==> config.mk <==
export PLATFORM = ihp-sg13g2
export DESIGN_NAME = id_ex_operand_stage_flat
export DESIGN_NICKNAME = d
export VERILOG_FILES = /design/src/rtl/pipe_pkg.sv /design/src/rtl/id_ex_operand_stage_if.sv /design/src/rtl/fwd_mux3.sv /design/src/rtl/id_ex_operand_stage.sv /design/src/flat_wrapper.sv
export SDC_FILE = /design/constraint.sdc
export NUM_CORES = 1
export LEC_CHECK = 0
export BUFFER_PORTS_ARGS = -buffer_cell sg13g2_buf_1
export CAP_MARGIN = 30
export CELL_PAD_IN_SITES_DETAIL_PLACEMENT = 2
export CELL_PAD_IN_SITES_GLOBAL_PLACEMENT = 2
export CORE_MARGIN = 20
export CORE_UTILIZATION = 34
export DETAILED_ROUTE_END_ITERATION = 8
export PLACE_DENSITY_LB_ADDON = 0.1
export SLEW_MARGIN = 20
export SYNTH_ARGS = -nofsm -noshare
export SYNTH_HDL_FRONTEND = slang
export SYNTH_SLANG_ARGS = --single-unit
==> constraint.sdc <==
create_clock -name clock -period 1.35 [get_ports clock]
set_input_delay 0.135 -clock clock [delete_from_list [all_inputs] [get_ports clock]]
set_output_delay 0.135 -clock clock [all_outputs]
set_load 0.05 [all_outputs]
==> src/rtl/pipe_pkg.sv <==
// Shared pipeline definitions: forwarding select codes, ALU op codes
// and default datapath widths.
package pipe_pkg;

   localparam int DEF_DATA_WIDTH = 32;
   localparam int DEF_REG_AW     = 5;

   localparam logic [1:0] FWD_REG = 2'b00;
   localparam logic [1:0] FWD_WB  = 2'b01;
   localparam logic [1:0] FWD_MEM = 2'b10;

   typedef enum logic [2:0] {
      ALU_AND = 3'b000,
      ALU_OR  = 3'b001,
      ALU_ADD = 3'b010,
      ALU_SUB = 3'b110,
      ALU_SLT = 3'b111
   } alu_op_e;

endpackage

==> src/rtl/id_ex_operand_stage_if.sv <==
// Decode-side inputs, forwarding sources and execute-side outputs
// of the ID/EX operand stage.
interface id_ex_operand_stage_if
   import pipe_pkg::*;
#(
   parameter int DATA_WIDTH = DEF_DATA_WIDTH,
   parameter int REG_AW     = DEF_REG_AW
);
   logic                  StallE;
   logic                  FlushE;
   logic [DATA_WIDTH-1:0] RD1D;
   logic [DATA_WIDTH-1:0] RD2D;
   logic [DATA_WIDTH-1:0] SignImmD;
   logic [REG_AW-1:0]     RsD;
   logic [REG_AW-1:0]     RtD;
   logic [REG_AW-1:0]     RdD;
   logic [2:0]            ALUControlD;
   logic                  ALUSrcD;
   logic                  RegDstD;
   logic                  RegWriteD;
   logic                  MemtoRegD;
   logic                  MemWriteD;
   logic [1:0]            ForwardAE;
   logic [1:0]            ForwardBE;
   logic [DATA_WIDTH-1:0] ALUOutM;
   logic [DATA_WIDTH-1:0] ResultW;

   logic [DATA_WIDTH-1:0] SrcAE;
   logic [DATA_WIDTH-1:0] SrcBE;
   logic [2:0]            ALUControlE;
   logic [DATA_WIDTH-1:0] WriteDataE;
   logic [REG_AW-1:0]     WriteRegE;
   logic [REG_AW-1:0]     RsE;
   logic [REG_AW-1:0]     RtE;
   logic                  RegWriteE;
   logic                  MemtoRegE;
   logic                  MemWriteE;
   logic                  ValidE;

   modport master (
      output StallE, FlushE, RD1D, RD2D, SignImmD,
             RsD, RtD, RdD, ALUControlD, ALUSrcD, RegDstD,
             RegWriteD, MemtoRegD, MemWriteD,
             ForwardAE, ForwardBE, ALUOutM, ResultW,
      input  SrcAE, SrcBE, ALUControlE, WriteDataE,
             WriteRegE, RsE, RtE,
             RegWriteE, MemtoRegE, MemWriteE, ValidE
   );

   modport slave (
      input  StallE, FlushE, RD1D, RD2D, SignImmD,
             RsD, RtD, RdD, ALUControlD, ALUSrcD, RegDstD,
             RegWriteD, MemtoRegD, MemWriteD,
             ForwardAE, ForwardBE, ALUOutM, ResultW,
      output SrcAE, SrcBE, ALUControlE, WriteDataE,
             WriteRegE, RsE, RtE,
             RegWriteE, MemtoRegE, MemWriteE, ValidE
   );

endinterface

==> src/rtl/fwd_mux3.sv <==
// 3:1 operand forwarding mux; any unknown select falls back to the
// register-file value.
module fwd_mux3
   import pipe_pkg::*;
#(
   parameter int W = DEF_DATA_WIDTH
) (
   input  logic [1:0]   sel_i,
   input  logic [W-1:0] reg_i,
   input  logic [W-1:0] wb_i,
   input  logic [W-1:0] mem_i,
   output logic [W-1:0] y_o
);

   always_comb begin
      y_o = reg_i;
      unique case (1'b1)
         (sel_i == FWD_WB):  y_o = wb_i;
         (sel_i == FWD_MEM): y_o = mem_i;
         default:            y_o = reg_i;
      endcase
   end

endmodule

==> src/rtl/id_ex_operand_stage.sv <==
// ID/EX register with forwarding and immediate mux feeding the ALU.
// Define EXE_FORWARD_EN to enable the ResultW/ALUOutM forwarding paths.
module id_ex_operand_stage
   import pipe_pkg::*;
#(
   parameter int DATA_WIDTH = DEF_DATA_WIDTH,
   parameter int REG_AW     = DEF_REG_AW
) (
   input logic                  clock,
   input logic                  reset_n,
   id_ex_operand_stage_if.slave bus
);

   typedef struct packed {
      logic [DATA_WIDTH-1:0] rd1;
      logic [DATA_WIDTH-1:0] rd2;
      logic [DATA_WIDTH-1:0] imm;
      logic [REG_AW-1:0]     rs;
      logic [REG_AW-1:0]     rt;
      logic [REG_AW-1:0]     rd;
      logic [2:0]            alu;
      logic                  alu_src;
      logic                  reg_dst;
      logic                  reg_write;
      logic                  mem_to_reg;
      logic                  mem_write;
      logic                  valid;
   } id_ex_t;

   id_ex_t ex_q, ex_d;

   logic [1:0]            sel_a, sel_b;
   logic [DATA_WIDTH-1:0] wb_v, mem_v;
   logic [DATA_WIDTH-1:0] src_a, wdata;

   always_comb begin
      ex_d = ex_q;
      if (bus.FlushE) begin
         ex_d = '0;
      end else if (!bus.StallE) begin
         ex_d.rd1        = bus.RD1D;
         ex_d.rd2        = bus.RD2D;
         ex_d.imm        = bus.SignImmD;
         ex_d.rs         = bus.RsD;
         ex_d.rt         = bus.RtD;
         ex_d.rd         = bus.RdD;
         ex_d.alu        = bus.ALUControlD;
         ex_d.alu_src    = bus.ALUSrcD;
         ex_d.reg_dst    = bus.RegDstD;
         ex_d.reg_write  = bus.RegWriteD;
         ex_d.mem_to_reg = bus.MemtoRegD;
         ex_d.mem_write  = bus.MemWriteD;
         ex_d.valid      = 1'b1;
      end
   end

   always_ff @(posedge clock) begin
      if (!reset_n) ex_q <= '0;
      else          ex_q <= ex_d;
   end

`ifdef EXE_FORWARD_EN
   assign sel_a = bus.ForwardAE;
   assign sel_b = bus.ForwardBE;
   assign wb_v  = bus.ResultW;
   assign mem_v = bus.ALUOutM;
`else
   // Hazard unit stalls instead; forwarding inputs are deliberately dead.
   assign sel_a = FWD_REG;
   assign sel_b = FWD_REG;
   assign wb_v  = '0;
   assign mem_v = '0;
   wire unused_fwd = ^{bus.ForwardAE, bus.ForwardBE,
                       bus.ResultW, bus.ALUOutM};
`endif

   fwd_mux3 #(.W(DATA_WIDTH)) u_fwd_a (
      .sel_i (sel_a),
      .reg_i (ex_q.rd1),
      .wb_i  (wb_v),
      .mem_i (mem_v),
      .y_o   (src_a)
   );

   fwd_mux3 #(.W(DATA_WIDTH)) u_fwd_b (
      .sel_i (sel_b),
      .reg_i (ex_q.rd2),
      .wb_i  (wb_v),
      .mem_i (mem_v),
      .y_o   (wdata)
   );

   assign bus.SrcAE       = src_a;
   assign bus.WriteDataE  = wdata;
   assign bus.SrcBE       = ex_q.alu_src ? ex_q.imm : wdata;
   assign bus.ALUControlE = ex_q.alu;
   assign bus.WriteRegE   = ex_q.reg_dst ? ex_q.rd : ex_q.rt;
   assign bus.RsE         = ex_q.rs;
   assign bus.RtE         = ex_q.rt;
   assign bus.RegWriteE   = ex_q.reg_write;
   assign bus.MemtoRegE   = ex_q.mem_to_reg;
   assign bus.MemWriteE   = ex_q.mem_write;
   assign bus.ValidE      = ex_q.valid;

endmodule

==> src/flat_wrapper.sv <==
// flat-port wrapper written by rule: the top's interface ports become plain ports
module id_ex_operand_stage_flat import pipe_pkg::*;
#(
   parameter int DATA_WIDTH = DEF_DATA_WIDTH,
   parameter int REG_AW     = DEF_REG_AW
)
  (clock, reset_n, bus_StallE, bus_FlushE, bus_RD1D, bus_RD2D, bus_SignImmD, bus_RsD, bus_RtD, bus_RdD, bus_ALUControlD, bus_ALUSrcD, bus_RegDstD, bus_RegWriteD, bus_MemtoRegD, bus_MemWriteD, bus_ForwardAE, bus_ForwardBE, bus_ALUOutM, bus_ResultW, bus_SrcAE, bus_SrcBE, bus_ALUControlE, bus_WriteDataE, bus_WriteRegE, bus_RsE, bus_RtE, bus_RegWriteE, bus_MemtoRegE, bus_MemWriteE, bus_ValidE);
  id_ex_operand_stage_if #(.DATA_WIDTH(DATA_WIDTH), .REG_AW(REG_AW)) bus_i ();
  input logic clock;
  input logic reset_n;
  input wire logic [$bits(bus_i.StallE)-1:0] bus_StallE;
  input wire logic [$bits(bus_i.FlushE)-1:0] bus_FlushE;
  input wire logic [$bits(bus_i.RD1D)-1:0] bus_RD1D;
  input wire logic [$bits(bus_i.RD2D)-1:0] bus_RD2D;
  input wire logic [$bits(bus_i.SignImmD)-1:0] bus_SignImmD;
  input wire logic [$bits(bus_i.RsD)-1:0] bus_RsD;
  input wire logic [$bits(bus_i.RtD)-1:0] bus_RtD;
  input wire logic [$bits(bus_i.RdD)-1:0] bus_RdD;
  input wire logic [$bits(bus_i.ALUControlD)-1:0] bus_ALUControlD;
  input wire logic [$bits(bus_i.ALUSrcD)-1:0] bus_ALUSrcD;
  input wire logic [$bits(bus_i.RegDstD)-1:0] bus_RegDstD;
  input wire logic [$bits(bus_i.RegWriteD)-1:0] bus_RegWriteD;
  input wire logic [$bits(bus_i.MemtoRegD)-1:0] bus_MemtoRegD;
  input wire logic [$bits(bus_i.MemWriteD)-1:0] bus_MemWriteD;
  input wire logic [$bits(bus_i.ForwardAE)-1:0] bus_ForwardAE;
  input wire logic [$bits(bus_i.ForwardBE)-1:0] bus_ForwardBE;
  input wire logic [$bits(bus_i.ALUOutM)-1:0] bus_ALUOutM;
  input wire logic [$bits(bus_i.ResultW)-1:0] bus_ResultW;
  output wire logic [$bits(bus_i.SrcAE)-1:0] bus_SrcAE;
  output wire logic [$bits(bus_i.SrcBE)-1:0] bus_SrcBE;
  output wire logic [$bits(bus_i.ALUControlE)-1:0] bus_ALUControlE;
  output wire logic [$bits(bus_i.WriteDataE)-1:0] bus_WriteDataE;
  output wire logic [$bits(bus_i.WriteRegE)-1:0] bus_WriteRegE;
  output wire logic [$bits(bus_i.RsE)-1:0] bus_RsE;
  output wire logic [$bits(bus_i.RtE)-1:0] bus_RtE;
  output wire logic [$bits(bus_i.RegWriteE)-1:0] bus_RegWriteE;
  output wire logic [$bits(bus_i.MemtoRegE)-1:0] bus_MemtoRegE;
  output wire logic [$bits(bus_i.MemWriteE)-1:0] bus_MemWriteE;
  output wire logic [$bits(bus_i.ValidE)-1:0] bus_ValidE;
  assign bus_i.StallE = bus_StallE;
  assign bus_i.FlushE = bus_FlushE;
  assign bus_i.RD1D = bus_RD1D;
  assign bus_i.RD2D = bus_RD2D;
  assign bus_i.SignImmD = bus_SignImmD;
  assign bus_i.RsD = bus_RsD;
  assign bus_i.RtD = bus_RtD;
  assign bus_i.RdD = bus_RdD;
  assign bus_i.ALUControlD = bus_ALUControlD;
  assign bus_i.ALUSrcD = bus_ALUSrcD;
  assign bus_i.RegDstD = bus_RegDstD;
  assign bus_i.RegWriteD = bus_RegWriteD;
  assign bus_i.MemtoRegD = bus_MemtoRegD;
  assign bus_i.MemWriteD = bus_MemWriteD;
  assign bus_i.ForwardAE = bus_ForwardAE;
  assign bus_i.ForwardBE = bus_ForwardBE;
  assign bus_i.ALUOutM = bus_ALUOutM;
  assign bus_i.ResultW = bus_ResultW;
  assign bus_SrcAE = bus_i.SrcAE;
  assign bus_SrcBE = bus_i.SrcBE;
  assign bus_ALUControlE = bus_i.ALUControlE;
  assign bus_WriteDataE = bus_i.WriteDataE;
  assign bus_WriteRegE = bus_i.WriteRegE;
  assign bus_RsE = bus_i.RsE;
  assign bus_RtE = bus_i.RtE;
  assign bus_RegWriteE = bus_i.RegWriteE;
  assign bus_MemtoRegE = bus_i.MemtoRegE;
  assign bus_MemWriteE = bus_i.MemWriteE;
  assign bus_ValidE = bus_i.ValidE;
  id_ex_operand_stage #(.DATA_WIDTH(DATA_WIDTH), .REG_AW(REG_AW)) u_core (.clock(clock), .reset_n(reset_n), .bus(bus_i));
endmodule
### Word level (Yosys, flattened, before mapping)

Index checks and enable logic that the tools add are counted.

* flip-flop bits (word level): 120
* input bits: 191
* output and inout bits: 118

* multiplexer cells: 2
* bitwise operators: 1
* reductions and logical operators: 1

Operators with widths (number)
* 2-to-1 mux 32 bit: 1
* 2-to-1 mux 5 bit: 1
* OR reduction 2 bit: 1
* inverter 1 bit: 1

### Logic depth before layout (Yosys ltp)

Gate-level depths: netlist of run 1.

* depth in word-level cells: 2
* gate-level depth with buffers: 5

### Modules after synthesis

A second synthesis of run 1 with hierarchy kept.

* cells, all modules: 792
* area total of the unflattened synthesis: 15845.2 um^2

By module, submodules not included
* id_ex_operand_stage: instances 1, cells an instance 578, area each 11639.4 um^2
* fwd_mux3: instances 2, cells an instance 107, area each 2102.9 um^2

### Worst setup path before layout of run 1

Ideal clock, no wire load.

* path type: reg-to-output
* start: reg u_core.ex_q[5] in the netlist's numbering
* end: out bus_SrcBE[0]
* arrival: 0.651 ns
* required time: 1.215 ns
* path slack: 0.564 ns
* cell stages (with the launch flop): 4
* cell sequence: dfrbpq_1 -> buf_8 -> buf_4 -> mux2_1

* longest elaborated chain between the ends: 1

Ends and longest elaborated chain
* start: declaration: RTL line id_ex_operand_stage.sv:30 `id_ex_t ex_q, ex_d;`
* start signal: assignment: RTL line id_ex_operand_stage.sv:58 `if (!reset_n) ex_q <= '0;`
* start signal: assignment: RTL line id_ex_operand_stage.sv:59 `else ex_q <= ex_d;`
* 2-to-1 mux 32 bit: RTL line id_ex_operand_stage.sv:95 `assign bus.SrcBE = ex_q.alu_src ? ex_q.imm : wdata;`
* end: declaration: RTL line flat_wrapper.sv:30 `output wire logic [$bits(bus_i.SrcBE)-1:0] bus_SrcBE;`

No other way between the ends.

### Final worst setup path of run 1

* start: reg u_core.ex_q[5] in the netlist's numbering
* end: out bus_SrcBE[29]

The elaborated chain is that of the path after synthesis.

==> flow_summary.ini, run 1 <==
[floorplan]
die_y_um = 229
coreArea_um2 = 34900
pin_count = 309
die_area_um2 = 52300
fp-row-count = 49
die_x_um = 229
start_util_pct = 34.7
nWellTaps = 0

[logic_synthesis]
synthFlopType = dfrbpq_1
syn_avg_cell_area_um2 = 18.9
synth_area_leaders = dfrbpq_1, a21oi_2, nand2b_1
syn_inst = 641
yosys_register_bits = 120
yosysTopAreaCell = dfrbpq_1
yosys-top-cells-count = dfrbpq_1, nand2b_1, nand2_1, a21oi_2, buf_1
synth_top_area_share_pct = 48.6
ys_seq_area_share_pct = 48.6
ys_warn_count = 1
syn-cell-area_um2 = 12100
synth_cell_type_count = 13

[timing]
rsz0062_at_grt = false
setup_tns_ns = 0
fin_ws_ns = 0.0866
finalHoldViolCount = 0
fin_crit_ns = 1.26
max_freq_mhz = 792
slew_headroom_pct = 88.2
slew_violations = 0
skew_ns = 0
drv_fanout = 1
setup_viol = 0
post-route-period-util_pct = 93.6
max_slew.worst_pin.slew_ns = 0.295

[routing]
wl_per_cell_um = 29.7
drc = 0
drt_first_iter_violations = 190
highest_layer = Metal5
num_vias = 5563
viasPerCell = 4.89
drt_pass1_iterations = 4
drt-metal2-wl_um = 19500
ant_nets = 0
dr_wl_metal3_um = 13900
wl_um = 33800
metal4WireLength_um = 393

[worst_setup_path]
critPathLaunchType = register
critPathArrivalTime_ns = 1.13
cp_max_fo = 7
worst_ep_required_time_ns = 1.22
end_kind = primary output
criticalPathCategory = register to primary output

[clock_network]
clk_path_buf_depth = 3
h-tree-depth = 5
clkSlewWorstSetupHoldPaths_ns = 0.02
cts_root_buffer = buf_8
postCtsSetupRepairBufs = 0
cts_tree = built
cts.sinks = 120
numCtsBuffers = 49
insertion_delay_ns = 0.37

[grt]
grt_usage_pct = 8.59
grt_overflow = 0
grt_pass1_wl_um = 50500
grt_pass1_vias = 6516
grt_max_degree = 17
antenna_found_initial = 0

[run]
drv_cap = 0

[hold_path]
worstHoldPathType = primary input to register

[finish]
diodes = 0
num-nets-final = 1323
multiInputGateArea_um2 = 4260
regArea_um2 = 5880
syn2layout_area_growth_pct = 42.3
drive_gt1_share_pct = 17.8
fillers = 2169

[run_status]
violations = fanout limit
status = finished with violations

[placed_design]
dp_hpwl_um = 24200
gp_congestion = 0.555
portBuffers = 240
pre_cts_ws_ns = 0.254

[power_and_ir_drop]
pwr_density_cell_nw_per_um2 = 639
p_leak_nw = 1220
ir_worst_vdd_uv = 9920
[cells by family (layout without fill, tap and decap cells)]
kind of cell    Yosys count  after routing  share of synthesized area [%]
compound gates          120            120                           13.5
buf+inv                 124            502                           16.2
flops                   120            120                           48.6
mux                      37             37                           5.55
other cells               1            120                         0.0600
simple gates            239            239                           16.1
[cell type report]
type | count | area share [%]
repair buffers | 444 | 27.0
clock inverters | 8 | 0.253
flip-flops and latches | 120 | 34.1
tie cells | 120 | 5.06
clock buffers | 49 | 8.74
multi-input cells | 396 | 24.7
inverters | 1 | 0.0316
[what timing repair did]
item,4_1_cts,5_1_grt
endpoints found under the hold margin,119,0
gates resized for setup,15,10
hold buffers,119,0
setup endpoints to repair,16,22
[per-layer routing]
metal	vias up	GRT usage, %
Metal1	2970	-
Metal2	2553	22.7
Metal3	38	12.6
Metal4	2	0.220
Metal5	-	0
[report_power, final]
group,internal [mW],switching (mW)
registers,4.95,0.0456
logic,0.473,0.554
clock network,3.52,1.45
total,8.95,2.05
[path summary, 6_finish.rpt]
kind	slack, ns	endpoint	cells after the start	start
max	0.09	bus_SrcBE[29]	4	u_core.ex_q[5]$_SDFFE_PP0N_
min	0.11	u_core.ex_q[9]$_SDFFE_PP0N_	4	bus_StallE
max reg2reg	0.79	u_core.ex_q[5]$_SDFFE_PP0N_	3	u_core.ex_q[5]$_SDFFE_PP0N_
min reg2reg	0.29	u_core.ex_q[115]$_SDFFE_PP0N_	2	u_core.ex_q[115]$_SDFFE_PP0N_
[sequential cells by signal, summed over array words and instances (netlist names)]
| register | flops |
|---|---|
| u_core.bus.RegWriteE | 1 |
| u_core.bus.MemWriteE | 1 |
| u_core.ex_q | 103 |
| u_core.bus.RtE | 5 |
| u_core.bus.ValidE | 1 |
| u_core.bus.MemtoRegE | 1 |
| u_core.bus.RsE | 5 |
| u_core.bus.ALUControlE | 3 |
[worst max-delay path, cell delays in order, from the launching register on]
cell and delay, ns:
dfrbpq_1 0.18, buf_4 0.13, buf_1 0.10, mux2_1 0.19, buf_2 0.15
[cell usage in the layout, fill, tap and decap left out, drive strengths merged]
master,netlist,routed
buf,123,374
nand2b,120,120
dfrbpq,120,120
tiehi,1,120
a21oi,120,120
nand2,119,119
dlygate4sd3,0,119
mux2,37,37
inv,1,9
[through the flow]
| stage | cell area [um^2] | utilization (%) | power [mW] | hold slack [ns] | std cells |
|---|---|---|---|---|---|
| finish | 17200 | 49.4 | 11.0 | 0.107 | 1138 |
| global route | 17200 | 49.4 | 11.4 | 0.103 | 1138 |
| CTS | 17200 | 49.3 | 11.0 | 0.0988 | 1138 |
| detailed placement | 13700 | 39.2 | 5.82 | 0.282 | 962 |
| global placement | 13600 | 39.2 | 5.80 | 0.280 | 960 |
| floorplan | 13000 | - | 5.69 | 0.246 | 760 |
Note: power is estimated with default switching activity, not from simulation.
==> inputs of run 2 (changes only) <==
Settings changed: RECOVER_POWER from default to 100.
==> flow_summary.ini, run 2 (synthesis gave the netlist of run 1 again) <==
[routing]
viasPerCell = 4.89
wl_um = 33800
drc = 0
drt_first_iter_violations = 190
num_vias = 5569
wl_per_cell_um = 29.7
drt_pass1_iterations = 4
ant_nets = 0

[grt]
grt_overflow = 0
antenna_found_initial = 0
grt_usage_pct = 8.59
grt_max_degree = 17
grt_pass1_wl_um = 50500
grt_pass1_vias = 6516

[run_status]
status = finished with violations
violations = fanout limit

[timing]
skew_ns = 0
slew_violations = 0
fin_ws_ns = 0.0865
finalHoldViolCount = 0
slew_headroom_pct = 89.5
rsz0062_at_grt = false
max_freq_mhz = 791
setup_viol = 0
fin_crit_ns = 1.26
setup_tns_ns = 0
drv_fanout = 1
max_slew.worst_pin.slew_ns = 0.263
post-route-period-util_pct = 93.6

[worst_setup_path]
criticalPathCategory = register to primary output
crit_chain = buf_4 > buf_1 > mux2_1 > buf_2
critPathLaunchType = register
r2r_cells = 3
rr_endpoint = u_core.ex_q[5]$_SDFFE_PP0N_
end_kind = primary output
rrSetupSlack_ns = 0.79
cp_top_family = buffers and inverters
r2r_start = u_core.ex_q[5]$_SDFFE_PP0N_
crit_end = bus_SrcBE[29]
crit_cells = 4
cp_num_buf_inv = 3
max_stage_delay_ns = 0.19
cp_max_fo = 7
critical-path-slowest-cell = mux2_1
worst_ep_required_time_ns = 1.22
critPathArrivalTime_ns = 1.13
worstSetupStartpoint = u_core.ex_q[5]$_SDFFE_PP0N_

[placed_design]
dp_cells = 962
gp_congestion = 0.555
dp_hpwl_um = 24200
pre_cts_ws_ns = 0.254
portBuffers = 240

[power_and_ir_drop]
ir_worst_vdd_uv = 9150
pwr_density_cell_nw_per_um2 = 651
p_leak_nw = 1230

[finish]
fillers = 2196
num-nets-final = 1323
diodes = 0
largest_reg_flops = 103
drive_gt1_share_pct = 12.2
instances_no_fill = 1138
final_cell_mix = buf_1, nand2b_1, dfrbpq_1, tiehi
top_register = u_core.ex_q
syn2layout_area_growth_pct = 39.0
layout_commonest_cell = buf_1

[clock_network]
clk_path_buf_depth = 3
h-tree-depth = 5
postCtsSetupRepairBufs = 0
numCtsBuffers = 49
cts_root_buffer = buf_8
clkSlewWorstSetupHoldPaths_ns = 0.02
cts_tree = built
cts.sinks = 120
insertion_delay_ns = 0.37

[floorplan]
die_x_um = 229
nWellTaps = 0
fp-row-count = 49
die_area_um2 = 52300
coreArea_um2 = 34900
pin_count = 309
die_y_um = 229
start_util_pct = 34.7

[hold_path]
worstHoldPathType = primary input to register

[run]
drv_cap = 0
==> run 2: what timing repair did <==
action | CTS | global route
endpoints found under the hold margin | 119 | 0
hold buffers | 119 | 0
endpoints found under the setup margin | 16 | 22
resized for setup | 15 | 10
==> run 2: worst min-delay path by stage <==
stage	cells after the start	end	start
floorplan	2	u_core.bus.MemWriteE$_SDFFE_PP0N_	bus_MemWriteD
global placement	2	u_core.ex_q[115]$_SDFFE_PP0N_	u_core.ex_q[115]$_SDFFE_PP0N_
detailed placement	2	u_core.ex_q[115]$_SDFFE_PP0N_	u_core.ex_q[115]$_SDFFE_PP0N_
CTS	4	u_core.ex_q[33]$_SDFFE_PP0N_	bus_StallE
global route	4	u_core.ex_q[9]$_SDFFE_PP0N_	bus_StallE
finish	4	u_core.ex_q[9]$_SDFFE_PP0N_	bus_StallE
==> run 2: per-stage QoR <==
step | hold WS (ns) | cell area (um^2) | util, % | total power [mW]
after global routing | 0.170 | 16800 | 48.3 | 11.3
after global placement | 0.280 | 13600 | 39.2 | 5.80
after detailed placement | 0.282 | 13700 | 39.2 | 5.82
after floorplan | 0.246 | 13000 | - | 5.69
final | 0.151 | 16800 | 48.3 | 10.9
after CTS | 0.0988 | 17200 | 49.3 | 11.0
==> run 2: layout make-up <==
| type | count | area, um^2 | share of cell area (%) |
|---|---|---|---|
| Inverter | 1 | 5.44 | 0.0324 |
| Timing Repair Buffer | 444 | 4510 | 26.8 |
| Tie cell | 120 | 871 | 5.18 |
| Multi-Input combinational cell | 396 | 4010 | 23.9 |
| Clock buffer | 49 | 1500 | 8.94 |
| Clock inverter | 8 | 43.5 | 0.259 |
| Sequential cell | 120 | 5880 | 35.0 |
==> run 2: where the power goes <==
part           switching, mW  internal (mW)  total (mW)
sequential            0.0456           4.95        4.99
combinational          0.534          0.447       0.982
clock                   1.45           3.52        4.97
total                   2.03           8.92        10.9
==> run 2: worst min-delay path, stage by stage <==
cell and delay, ns:
buf_1 0.07, buf_1 0.15, nand2_1 0.07, a21oi_2 0.05
==> run 2: per-layer routing <==
layer   GRT usage (%)  share of wire, %  vias up  routed length [um]
Metal3           12.6                41       43               13900
Metal5              0                 0        -                   0
Metal4          0.220               1.4        0                 478
Metal2           22.7                58     2560               19400
Metal1              -                 -     2966                   -
